<file path="src/rtl/axi_burst_read_master.sv">
// AXI4 burst read initiator: takes one command, issues a single AR, streams
// the R beats downstream, checks each beat and reports completion status.
module axi_burst_read_master #(
  parameter int AXI_ADDR_WIDTH = 12,
  parameter int AXI_DATA_WIDTH = 64,
  parameter int AXI_ID_WIDTH   = 8
) (
  input  logic                      axi_clk,
  input  logic                      axi_resetn,
  // command port
  input  logic [AXI_ADDR_WIDTH-1:0] cmd_addr,
  input  logic [7:0]                cmd_len,
  input  logic [2:0]                cmd_size,
  input  logic [1:0]                cmd_burst,
  input  logic [AXI_ID_WIDTH-1:0]   cmd_id,
  input  logic                      cmd_valid,
  output logic                      cmd_ready,
  // AR channel
  output logic [AXI_ADDR_WIDTH-1:0] axi_ar_addr,
  output logic [7:0]                axi_ar_len,
  output logic [2:0]                axi_ar_size,
  output logic [1:0]                axi_ar_burst,
  output logic [AXI_ID_WIDTH-1:0]   axi_ar_id,
  output logic                      axi_ar_valid,
  input  logic                      axi_ar_ready,
  // R channel
  input  logic [AXI_DATA_WIDTH-1:0] axi_r_data,
  input  logic [AXI_ID_WIDTH-1:0]   axi_r_id,
  input  logic [1:0]                axi_r_resp,
  input  logic                      axi_r_last,
  input  logic                      axi_r_valid,
  output logic                      axi_r_ready,
  // downstream stream
  output logic [AXI_DATA_WIDTH-1:0] out_data,
  output logic                      out_last,
  output logic                      out_valid,
  input  logic                      out_ready,
  // completion
  output logic                      done_valid,
  output logic                      done_error
);

  // Largest SIZE encoding that fits in one data beat.
  localparam logic [2:0] MAX_SIZE = 3'($clog2(AXI_DATA_WIDTH / 8));

  typedef enum logic [1:0] {IDLE, ADDR, DATA, DONE} state_t;

  state_t                    state_q, state_d;
  logic [AXI_ADDR_WIDTH-1:0] addr_q, addr_d;
  logic [7:0]                len_q, len_d;
  logic [2:0]                size_q, size_d;
  logic [1:0]                burst_q, burst_d;
  logic [AXI_ID_WIDTH-1:0]   id_q, id_d;
  logic [7:0]                cnt_q, cnt_d;
  logic                      err_q, err_d;

  logic beat_done;
  logic beat_err;
  logic final_beat;

  // The AR payload is always the registered command, so it cannot change
  // while axi_ar_valid is waiting for axi_ar_ready.
  assign axi_ar_addr  = addr_q;
  assign axi_ar_len   = len_q;
  assign axi_ar_size  = size_q;
  assign axi_ar_burst = burst_q;
  assign axi_ar_id    = id_q;

  // A beat completes only when the downstream can take it; the counter
  // reaching zero or an R last (even an early one) ends the command.
  assign beat_done  = (state_q == DATA) && axi_r_valid && out_ready;
  assign final_beat = (cnt_q == 8'd0) || axi_r_last;
  assign beat_err   = (axi_r_resp != 2'b00) ||
                      (axi_r_id != id_q) ||
                      (axi_r_last && (cnt_q != 8'd0)) ||
                      (!axi_r_last && (cnt_q == 8'd0));

  // Next-state, datapath updates and Moore/pass-through outputs.
  always_comb begin
    state_d      = state_q;
    addr_d       = addr_q;
    len_d        = len_q;
    size_d       = size_q;
    burst_d      = burst_q;
    id_d         = id_q;
    cnt_d        = cnt_q;
    err_d        = err_q;
    cmd_ready    = 1'b0;
    axi_ar_valid = 1'b0;
    axi_r_ready  = 1'b0;
    out_valid    = 1'b0;
    out_data     = '0;
    out_last     = 1'b0;
    done_valid   = 1'b0;
    done_error   = 1'b0;

    case (state_q)
      IDLE: begin
        cmd_ready = 1'b1;
        if (cmd_valid) begin
          addr_d  = cmd_addr;
          len_d   = cmd_len;
          size_d  = cmd_size;
          burst_d = cmd_burst;
          id_d    = cmd_id;
          cnt_d   = cmd_len;
          err_d   = 1'b0;
          state_d = ADDR;
        end
      end
      ADDR: begin
        axi_ar_valid = 1'b1;
        // Oversized beats are flagged but the AR still goes out as given.
        if (size_q > MAX_SIZE) begin
          err_d = 1'b1;
        end
        if (axi_ar_ready) begin
          state_d = DATA;
        end
      end
      DATA: begin
        axi_r_ready = out_ready;
        out_valid   = axi_r_valid;
        out_data    = axi_r_data;
        out_last    = final_beat;
        if (beat_done) begin
          if (beat_err) begin
            err_d = 1'b1;
          end
          if (final_beat) begin
            state_d = DONE;
          end else begin
            cnt_d = cnt_q - 8'd1;
          end
        end
      end
      DONE: begin
        done_valid = 1'b1;
        done_error = err_q;
        state_d    = IDLE;
      end
      default: begin
        state_d = IDLE;
      end
    endcase
  end

  // State and command registers; reset abandons any in-flight transfer.
  always_ff @(posedge axi_clk or negedge axi_resetn) begin
    if (!axi_resetn) begin
      state_q <= IDLE;
      addr_q  <= '0;
      len_q   <= '0;
      size_q  <= '0;
      burst_q <= '0;
      id_q    <= '0;
      cnt_q   <= '0;
      err_q   <= 1'b0;
    end else begin
      state_q <= state_d;
      addr_q  <= addr_d;
      len_q   <= len_d;
      size_q  <= size_d;
      burst_q <= burst_d;
      id_q    <= id_d;
      cnt_q   <= cnt_d;
      err_q   <= err_d;
    end
  end

endmodule

</file>
<file path="config.mk">
export PLATFORM = ihp-sg13g2
export DESIGN_NAME = axi_burst_read_master
export DESIGN_NICKNAME = d
export VERILOG_FILES = /design/src/rtl/axi_burst_read_master.sv
export SDC_FILE = /design/constraint.sdc
export NUM_CORES = 1
export LEC_CHECK = 0
export BUFFER_PORTS_ARGS = -buffer_cell sg13g2_buf_2
export CAP_MARGIN = 40
export CORE_MARGIN = 24
export CORE_UTILIZATION = 42
export CTS_BUF_LIST = sg13g2_buf_2 sg13g2_buf_4 sg13g2_buf_8
export DETAILED_ROUTE_END_ITERATION = 10
export GPL_ROUTABILITY_DRIVEN = 0
export PLACE_DENSITY_LB_ADDON = 0.12
export SLEW_MARGIN = 15
export SYNTH_ARGS = -nofsm -noshare
export SYNTH_HDL_FRONTEND = slang
export SYNTH_SLANG_ARGS = --single-unit
</file>
<file path="constraint.sdc">
create_clock -name axi_clk -period 1.4 [get_ports axi_clk]
set_clock_uncertainty 0.05 [all_clocks]
set_input_delay 0.28 -clock axi_clk [delete_from_list [all_inputs] [get_ports axi_clk]]
set_output_delay 0.28 -clock axi_clk [all_outputs]
set_load 0.02 [all_outputs]
</file>
== Word level (Yosys, flattened, before mapping) ==
Cells that the tools add are included.
Storage, ports and cells
  bits in registers: 44
  logic and storage cells: 62
  memory bits (writable): 0
  memory bits (read-only): 0
  memories kept: 0
  latch bits: 0
  input port bits: 114
  output and inout port bits: 104
Operators by class
  reduce and logical (&&, ||, !) cells: 19
  add/subtract/negate cells: 1
  muxes and demuxes: 22
  eq/ne operators: 11
  magnitude comparators: 1
  multiply operators: 0
  shift operators: 0
  divide/modulo/power cells: 0
  bitwise gates (word level): 0
Operators with widths (number)
  64-bit 2-to-1 mux: 1
  8-bit 2-to-1 mux: 3
  8-bit one-hot mux with 2 select lines: 1
  2-bit != test (second input constant): 7
  1-bit 2-to-1 mux: 11
  8-bit logical NOT: 1
  2-bit 2-to-1 mux: 4
  8-bit != test: 1
  2-bit one-hot mux with 4 select lines: 1
  4-bit AND reduction: 2
  8-bit nonzero test: 1
  8-bit by 1-bit subtractor with 8-bit output (second input constant): 1
  5-bit AND reduction: 1
  2-bit equality test (second input constant): 2
  1-bit logical AND: 4
  1-bit logical OR: 4
  2-bit nonzero test: 2
  3-bit by 2-bit greater-than comparator with 1-bit output (second input constant): 1
  1-bit one-hot mux with 3 select lines: 1
  3-bit nonzero test: 1
  2-bit by 1-bit equality test with 1-bit output (second input constant): 1
  2-bit logical NOT: 1
  2-bit AND reduction: 1
  1-bit logical NOT: 1

== Longest topological paths before layout ==
Gate-level depths: netlist (run 1).
  depth in word-level cells: 7
  depth in mapped cells: 7
  depth with buffers taken out: 5

== Least setup slack after synthesis (run 1) ==
Ideal clock, no wire load.
  path type: register -> register
  from: register state_q[1]
  to: register cnt_q[3]
  buffers on the path: 2
  setup slack: 0.209 ns
  cell stages (with the launch flop): 8
  required time: 1.222 ns
  clock period less this slack: 1.191 ns
  library setup time: 0.128 ns
  data arrival time: 1.013 ns
  cell sequence: dfrbpq_1 -> nor2_1 -> nand2_1 -> buf_2 -> o21ai_1 -> buf_2 -> o21ai_1 -> a22oi_1
Between the ends
  longest elaborated chain between the ends: 5
  elaborated cells between the ends (all ways): 10
  classes of those cells: eq/ne: 4; mux: 1; reduce/logical: 5
Ends and longest elaborated chain
  from (decl): RTL line 48  | state_t state_q, state_d;
  from (signal assigned): RTL line 160  | state_q <= state_d;
  2-bit equality test: RTL line 71, 97
  1-bit logical AND (2 in series): RTL line 71  | assign beat_done = (state_q == DATA) && axi_r_valid && out_ready;
  2-bit != test (no source line)
  4-bit AND reduction (no source line)
  to (signal assigned): RTL line 166  | cnt_q <= cnt_d;
  to (decl): RTL line 54  | logic [7:0] cnt_q, cnt_d;
Parallel ways exist; a longest one is shown, timed or not.
A chain may end at the register's enable or synchronous reset.

== Final worst setup path (run 1) ==
  from: register state_q[1]
  to: output out_data[5]
Between the ends
  longest elaborated chain between the ends: 2
Ends and longest elaborated chain
  2-bit equality test: RTL line 97  | case (state_q)
  64-bit 2-to-1 mux: RTL line 97
  to (decl): RTL line 34  | output logic [AXI_DATA_WIDTH-1:0] out_data,
Every way passes these cells.

==> results of run 1 <==
-- through the flow --
stage | cells | util | TNS [ps]
2_1_floorplan | 247 | - | 0
3_3_place_gp | 489 | 0.654 | 0
3_5_place_dp | 489 | 0.654 | 0
4_1_cts | 504 | 0.672 | 0
5_1_grt | 506 | 0.692 | -108
6_report | 506 | 0.692 | 0
-- layout by cell type, fill, tap and decap left out, types with 3 or more instances in the layout --
master,synthesis,routed
buf_2,2,217
nor3_1,6,6
nand2b_1,3,3
nand2_1,8,8
inv_1,5,9
and2_1,71,70
buf_1,12,27
mux2_1,31,31
o21ai_1,17,17
a21o_1,4,4
buf_4,0,12
a21oi_1,9,9
buf_8,0,13
nor2_1,4,4
nand3_1,9,9
xnor2_1,9,9
dfrbpq_1,44,43
a22oi_1,3,3
-- state kept, by name, summed over array words and instances (netlist names) --
name	cells
axi_ar_addr	12
axi_ar_burst	2
axi_ar_id	8
axi_ar_len	8
axi_ar_size	3
cnt_q	8
err_q	1
state_q	2
-- per-layer routing --
layer	vias up	routed length (um)	global-route usage	share of wire
Metal3	38	6310	0.132	0.41
Metal2	1158	8710	0.236	0.57
Metal1	1389	-	-	-
Metal4	0	231	0.00146	0.015
Metal5	-	0	0	0
-- how the worst max path moves through the flow --
stage                     from            to  slack (ps)
floorplan           state_q[1]      cnt_q[3]         210
global placement      cnt_q[0]      cnt_q[7]         150
detailed placement  state_q[0]  out_data[16]         120
CTS                 state_q[1]  out_data[25]           5
global route        state_q[1]      cnt_q[6]         -30
finish              state_q[1]   out_data[5]          70
-- worst max-delay path: cells and delay by family, from the launching register on --
family	cells	cell delay (ps)
buffers and inverters	4	360
and+or+nand+nor	2	220
DFF	1	180
-- Yosys cell counts, drive strengths merged (2+ instances only) --
cell type / instances / share of area
and2: 71 / 0.15
dfrbpq: 44 / 0.50
mux2: 31 / 0.13
o21ai: 17 / 0.036
buf: 14 / 0.024
a21oi: 9 / 0.019
nand3: 9 / 0.019
xnor2: 9 / 0.030
nand2: 8 / 0.013
nor3: 6 / 0.013
inv: 5 / 0.0063
a21o: 4 / 0.012
nor2: 4 / 0.0067
a22oi: 3 / 0.0075
nand2b: 3 / 0.0063
nand3b: 2 / 0.0059
nand4: 2 / 0.0050
nor2b: 2 / 0.0050
nor4: 2 / 0.0050
-- layout make-up --
class                      count  area, um^2
clock inverter                 4        21.8
fill                         515        3060
inverter                       5        27.2
sequential                    44        2160
multi-input combinational    184        2040
timing repair buffer         260        2510
clock buffer                   9         131
-- logic make-up after synthesis --
logic type / after synthesis / synth area share
flops: 44 / 0.500
compound gates: 33 / 0.0740
buf+inv: 19 / 0.0307
simple gates: 111 / 0.235
mux: 31 / 0.130
xor+xnor: 9 / 0.0303
-- power by group through the flow --
stage                     Clock, uW  Sequential, uW  Combinational [uW]
final                           519            2840                2940
after global routing            583            2910                3160
after CTS                       531            2840                2800
after detailed placement          0            2860                2780
after global placement            0            2830                2730
after floorplan                   0            3070                1300
-- repair_timing --
item / 4_1_cts / 5_1_grt
pin swaps: 1 / 3
setup endpoints to repair: 48 / 46
hold buffers: 0 / 0
setup buffers: 2 / 2
gates resized for setup: 3 / 21
==> impl_results.md, run 1 <==
* Worst Hold Class: input pin to register
* Residual DRC count at 0
* Synthesized net count at 361
* R2R depth at 8
* Final hold vios at 0
* DR iter-0 viols at 90
* Die width at 149 um
* Port Buffers at 217
* Leakage power at 0.245 uW
* Final period util at 0.948
* Vias at 2585
* Flop pwr share at 0.451
* # IOs at 218
* Worst-path cell chain: nor2b_2, buf_8, buf_8, buf_1, and2_1, buf_2
* Worst path max stage delay at 180 ps
* Gate power share at 0.466
* Dpl hpwl at 13300 um
* N_taps at 0
* Area Overhead vs Synth at 59.7%
* WHS Endpoint: axi_ar_addr[1]
* CTS Root Cell: buf_4
* Hold Slack at 192 ps
* Final Slew Violations at 0
* P_int at 4250 uW
* RSZ-0062 raised after global routing: yes
* Total Power at 6300 uW
* Hold Path Cell Cnt at 2
* Switch share at 0.325
* Setup ws final at 72.1 ps
* Routed wire length at 15200 um
* CP max FO at 7
* Max-fanout violation count at 0
* Worst-path clk slew at 50 ps
* Placement row count at 26
* Crit path top cell by count: buf_8
* Crit path max-delay cell type: dfrbpq_1
* Pwr Density at 915 nW/um^2
* Unique masters post-synth at 23
* Fmax at 753 MHz
* Slew HR at 0.908
* Worst EP required at 1070 ps
* Critical path type: register to output pin
* Die height at 149 um
* Routed Antenna Nets at 0
* Area post-placement at 6510 um^2
* Switch Pwr at 2050 uW
* Initial Utilization at 0.433
* Cell area after synthesis at 4310 um^2
* Arrival @ worst endpoint at 1000 ps
* Final Critical Period at 1330 ps
* Initial antenna violation count at 0
* Max VDD drop at 8.28 mV
* Fin area at 6890 um^2
* Sequential area share after synthesis at 0.500
* FF-to-FF End: cnt_q[3]
* Antenna diode count at 0
* Status: finished, final reports clean
* Vias per cell at 5.11
* Nature of the critical path startpoint: register
* Final #Nets at 618
* Ys Warns at 1
* Total GRT Usage at 0.0891
* Clk sink count at 44
* Worst-Margin Slew at 232 ps
* Clock latency on the worst-skew pair at 220 ps
* Die ar. at 22300 um^2
* Post-synth top flop: dfrbpq_1
* Number of global-route vias before repair at 2760
* Synthesized area per cell at 17.5 um^2
* Setup Viol. Count Final at 0
* Core Area at 9950 um^2
* CTS max path bufs at 2
* Fraction of layout cells with a size suffix above 1 at 0.486
* Max-Cap Viols at 0
* First-pass detailed-route iteration total at 4
* Gate Count Post-Synth at 247
* First-pass GRT wire length at 21100 um
* Clk pwr share at 0.082
* Reg-to-Reg Start: state_q[1]
* Largest net degree at the start of global routing at 9
* Reg2reg setup slack at 80 ps
* Hold Startpoint: cmd_addr[1]
* CTS tree: done
* DR WL/cell at 30.1 um
* Pre-CTS WS at 117 ps
* Worst Setup End Kind: output pin
* Max H-tree Level at 3
* Grt ovf at 0
* Synth Register Bits at 44
* TritonCTS buffer count at 9
Note: power is estimated with default switching activity, not from simulation.
==> run 2, diff against run 1 <==
--- a/config.mk
+++ b/config.mk
@@ -11,4 +11,5 @@
 export CORE_UTILIZATION = 42
 export CTS_BUF_LIST = sg13g2_buf_2 sg13g2_buf_4 sg13g2_buf_8
+export CTS_CLUSTER_SIZE = 5
 export DETAILED_ROUTE_END_ITERATION = 10
 export GPL_ROUTABILITY_DRIVEN = 0
--- a/constraint.sdc
+++ b/constraint.sdc
@@ -3,3 +3,3 @@
 set_input_delay 0.28 -clock axi_clk [delete_from_list [all_inputs] [get_ports axi_clk]]
 set_output_delay 0.28 -clock axi_clk [all_outputs]
-set_load 0.02 [all_outputs]
+set_load 0.01 [all_outputs]
==> run 2 against run 1 <==
Against the previous run: first-iteration DRC count increased by 18%; maximum frequency decreased by 0.17%; sequential power is essentially flat; largest cell class unchanged; hold slack got worse by 2.1 ps; non-clock buffer count down 4; clock power grew 1%.
==> impl_results.md, run 2 (synthesis gave the netlist of run 1 again) <==
* Routed wl Metal4 at 250 um
* Routed wl Metal3 at 6370 um
* CTS Root Cell: buf_4
* Cts-stage hold buffer count at 0
* N_taps at 0
* CTS tree: done
* Area Overhead vs Synth at 56.5%
* Final Critical Period at 1330 ps
* Die width at 149 um
* Final hold vios at 0
* Die height at 149 um
* Total Power at 5850 uW
* Worst Hold Class: input pin to register
* RSZ-0062 raised after global routing: no
* WL Metal2 at 8220 um
* First-pass GRT wire length at 20800 um
* Worst path max stage delay at 190 ps
* Routed Antenna Nets at 0
* Antenna diode count at 0
* First-pass detailed-route iteration total at 4
* Vias at 2576
* Commonest non-fill, non-tap cell in the layout: buf_2
* Max-fanout violation count at 0
* Worst-path clk slew at 50 ps
* Top layer in use: Metal4
* Worst-path cell chain: nor2b_2, buf_8, buf_1, buf_8, and2_1, buf_2
* DR iter-0 viols at 106
* Vias per cell at 5.13
* Clk sink count at 44
* Worst EP required at 1070 ps
* Leakage power at 0.247 uW
* Nature of the critical path startpoint: register
* Max-Cap Viols at 0
* Dpl hpwl at 13000 um
* Core Area at 9950 um^2
* Slew HR at 0.902
* Arrival @ worst endpoint at 1000 ps
* Port Buffers at 217
* Crit path max-delay cell type: dfrbpq_1
* Fraction of layout cells with a size suffix above 1 at 0.486
* Setup Viol. Count Final at 0
* Inst Count DP at 486
* Final period util at 0.950
* # IOs at 218
* Max H-tree Level at 3
* Fmax at 752 MHz
* Number of global-route vias before repair at 2681
* Setup TNS Final at 0 ps
* Placement row count at 26
* Initial Utilization at 0.433
* CP max FO at 8
* Final Slew Violations at 0
* Commonest cells after routing, fill and taps aside: buf_2, and2_1, dfrbpq_1
* Max VDD drop at 5.88 mV
* Hold Slack at 190 ps
* Total GRT Usage at 0.0881
* DR WL/cell at 29.6 um
* Grt ovf at 0
* Pwr Density at 866 nW/um^2
* Status: finished, final reports clean
* Routed wire length at 14800 um
* Crit-path leading delay family: buffers and inverters
* Max reg flops at 12
* Largest net degree at the start of global routing at 9
* CTS max path bufs at 2
* Clock latency on the worst-skew pair at 230 ps
* Bufs and invs on worst path at 4
* Crit path top cell by count: buf_8
* Non-filler cells, final at 502
* Residual DRC count at 0
* Initial antenna violation count at 0
* Worst Setup End Kind: output pin
* Worst-Margin Slew at 247 ps
* Critical path type: register to output pin
* Final #Nets at 614
* Final Core Density at 0.678
* Die ar. at 22300 um^2
* TritonCTS buffer count at 9
## run 2: cell types whose count changed in the layout (fill, tap and decap cells not counted)
cell / change
and2_2: -1
nor4_1: -1
nor4_2: +1
buf_1: -2
buf_8: -8
and2_1: +1
buf_2: +6
## run 2: repair_timing
action                                  CTS  global route
endpoints found under the setup margin   30            53
setup buffers                             1             2
pin swaps                                 0             1
hold endpoints to repair                  0             0
gates resized for setup                   4            16
## run 2: stage by stage
stage,cell area [um^2],setup WS (ps)
5_1_grt,6750,0.221
3_3_place_gp,6460,218
3_5_place_dp,6460,165
4_1_cts,6630,1.65
6_report,6750,69.9
2_1_floorplan,4310,266
## run 2: cell type report
type / count / area [um^2]
flip-flops and latches: 44 / 2160
fillers: 526 / 3200
inverters: 5 / 27.2
clock buffers: 9 / 131
clock inverters: 4 / 21.8
repair buffers: 256 / 2370
multi-input cells: 184 / 2050
## run 2: where the power goes
| group | internal (uW) | switching, uW |
|---|---|---|
| Combinational | 1350 | 1130 |
| Clock | 245 | 280 |
| Sequential | 2550 | 297 |
| Total | 4140 | 1700 |
## run 2: metal layers
layer   vias to the layer above  track usage
Metal2                     1169        0.228
Metal1                     1377            -
Metal4                        0      0.00146
Metal5                        -            0
Metal3                       30        0.134
## run 2: path summary, 6_finish.rpt
check | end | start | slack (ps) | cells after the start
setup / recovery | out_data[3] | state_q[1] | 70 | 6
hold / removal | axi_ar_burst[0] | cmd_burst[0] | 190 | 2
setup reg to reg | cnt_q[5] | state_q[1] | 100 | 8
hold reg to reg | axi_ar_len[0] | axi_ar_len[0] | 240 | 2
max in group asynchronous | axi_ar_len[0] | axi_resetn | 660 | 3
min in group asynchronous | axi_ar_addr[1] | axi_resetn | 230 | 1
==> run 3, diff against run 2 <==
- SLEW_MARGIN: 15 -> 20
- clock period: 1.4 -> 1.3 ns (I/O delays scaled with it)
==> run 3 against run 2 <==
Against the previous run: the flow now finishes with violations (negative setup slack); non-clock buffer count up 5; critical path depth unchanged; sequential power rose by 7.0%; critical endpoint is now out_data[16]; routed wire length up 3.4%; total power increased by 15%; count of clock-buffer cells in the layout is the same; hold slack worse by 16 ps; register-to-register slack lost 40 ps.
==> impl_results.md, run 3 (synthesis gave the netlist of run 1 again) <==
* Worst-path clk slew at 50 ps
* Worst Setup End Kind: output pin
* Max H-tree Level at 3
* WL Metal2 at 8800 um
* Core Area at 9950 um^2
* CTS tree: done
* Pre-CTS WS at 30.6 ps
* Dpl hpwl at 13300 um
* Failing checks: negative setup slack
* Status: finished, violations left
* R2R depth at 7
* Fraction of layout cells with a size suffix above 1 at 0.501
* Antenna diode count at 0
* Crit-path leading delay family: buffers and inverters
* Max-Cap Viols at 0
* Reg-to-Reg Start: state_q[1]
* Placement row count at 26
* WHS Endpoint: axi_ar_id[4]
* Worst path max stage delay at 190 ps
* # IOs at 218
* Area Overhead vs Synth at 64.5%
* Total GRT Usage at 0.0898
* Largest net degree at the start of global routing at 9
* Crit path top cell by count: buf_16
* DR iter-0 viols at 111
* Setup ws final at -2.04 ps
* Routed wire length at 15400 um
* Worst-Margin Slew at 234 ps
* Clk sink count at 44
* Initial Utilization at 0.433
* Final Slew Violations at 0
* Area post-placement at 6430 um^2
* Worst Hold Class: input pin to register
* Die width at 149 um
* First-pass GRT wire length at 21100 um
* Final Critical Period at 1300 ps
* Reg2reg setup slack at 60 ps
* Final #Nets at 619
* Routed Antenna Nets at 0
* Fmax at 768 MHz
* Commonest non-fill, non-tap cell in the layout: buf_2
* Final period util at 1.00
* Hold Startpoint: cmd_id[4]
* TritonCTS buffer count at 9
* Arrival @ worst endpoint at 990 ps
* Die height at 149 um
* Stages on worst setup path at 6
* Fin area at 7090 um^2
* Worst-path cell chain: nor2b_2, buf_8, buf_16, buf_16, and2_1, buf_2
* Setup TNS Final at -2.04 ps
* DR WL/cell at 30.3 um
* Hold Path Cell Cnt at 2
* RSZ-0062 raised after global routing: yes
* Routed wl Metal3 at 6350 um
* Vias at 2635
* Residual DRC count at 0
* Final Core Density at 0.713
* Setup Viol. Count Final at 1
* Commonest cells after routing, fill and taps aside: buf_2, and2_1, dfrbpq_1
* FF-to-FF End: axi_ar_addr[7]
* CTS Root Cell: buf_4
* Nature of the critical path startpoint: register
* Max reg flops at 12
* Bufs and invs on worst path at 4
* Number of global-route vias before repair at 2667
* Final hold vios at 0
* N_taps at 0
* Grt ovf at 0
* Pwr Density at 952 nW/um^2
* Slew HR at 0.907
* Non-filler cells, final at 507
* CP max FO at 8
* Inst Count DP at 483
* Routed wl Metal4 at 205 um
* Top layer in use: Metal4
* Crit path max-delay cell type: dfrbpq_2
* Leakage power at 0.241 uW
* Worst EP required at 990 ps
* Clock latency on the worst-skew pair at 230 ps
* Initial antenna violation count at 0
* Max-fanout violation count at 0
* Die ar. at 22300 um^2
* CTS max path bufs at 2
* Port Buffers at 217
* Critical path type: register to output pin
* First-pass detailed-route iteration total at 4
* Max VDD drop at 8.62 mV
* Vias per cell at 5.20
[run 3: cell count changes in the layout (fill, tap and decap cells not counted)]
cell      before  now
buf_16         0    9
dfrbpq_1      43   39
dfrbpq_2       1    5
buf_4         12   10
buf_8          5    3
nor2b_1        1    0
nor2b_2        1    2
[run 3: routing by layer]
metal | track usage | vias up
Metal5 | 0 | -
Metal4 | 0 | 0
Metal3 | 0.133 | 40
Metal2 | 0.239 | 1205
Metal1 | - | 1390
[run 3: where the power goes]
group | internal [uW] | switching, uW
sequential | 2750 | 282
clock | 264 | 299
combinational | 1800 | 1350
[run 3: layout make-up]
cell class / instances / area (um^2)
clock buffers: 9 / 131
inverters: 5 / 27.2
multi-input cells: 184 / 2050
clock inverters: 4 / 21.8
fillers: 489 / 2860
repair buffers: 261 / 2700
flip-flops and latches: 44 / 2160
[run 3: repair_timing]
action | 4_1_cts | 5_1_grt
hold endpoints to repair | 0 | 0
hold buffers | 0 | 0
resized for setup | 24 | 23
setup endpoints to repair | 66 | 60
pin swaps | 2 | 41
setup buffers | 6 | 6
[run 3: how the worst max path moves through the flow]
stage / start / endpoint / slack (ps)
after floorplan: state_q[1] / cnt_q[3] / 170
final: state_q[1] / out_data[16] / -2
after CTS: state_q[1] / out_data[39] / -10
after detailed placement: state_q[1] / out_data[16] / 30
after global placement: state_q[1] / out_data[42] / 80
after global routing: state_q[1] / axi_ar_addr[4] / -70
[run 3: stage by stage]
stage                     total power (uW)  hold WS [ps]
final                                 6750           174
after global routing                  7120           145
after CTS                             6460           159
after detailed placement              5640           227
after global placement                5570           221
after floorplan                       4340           233
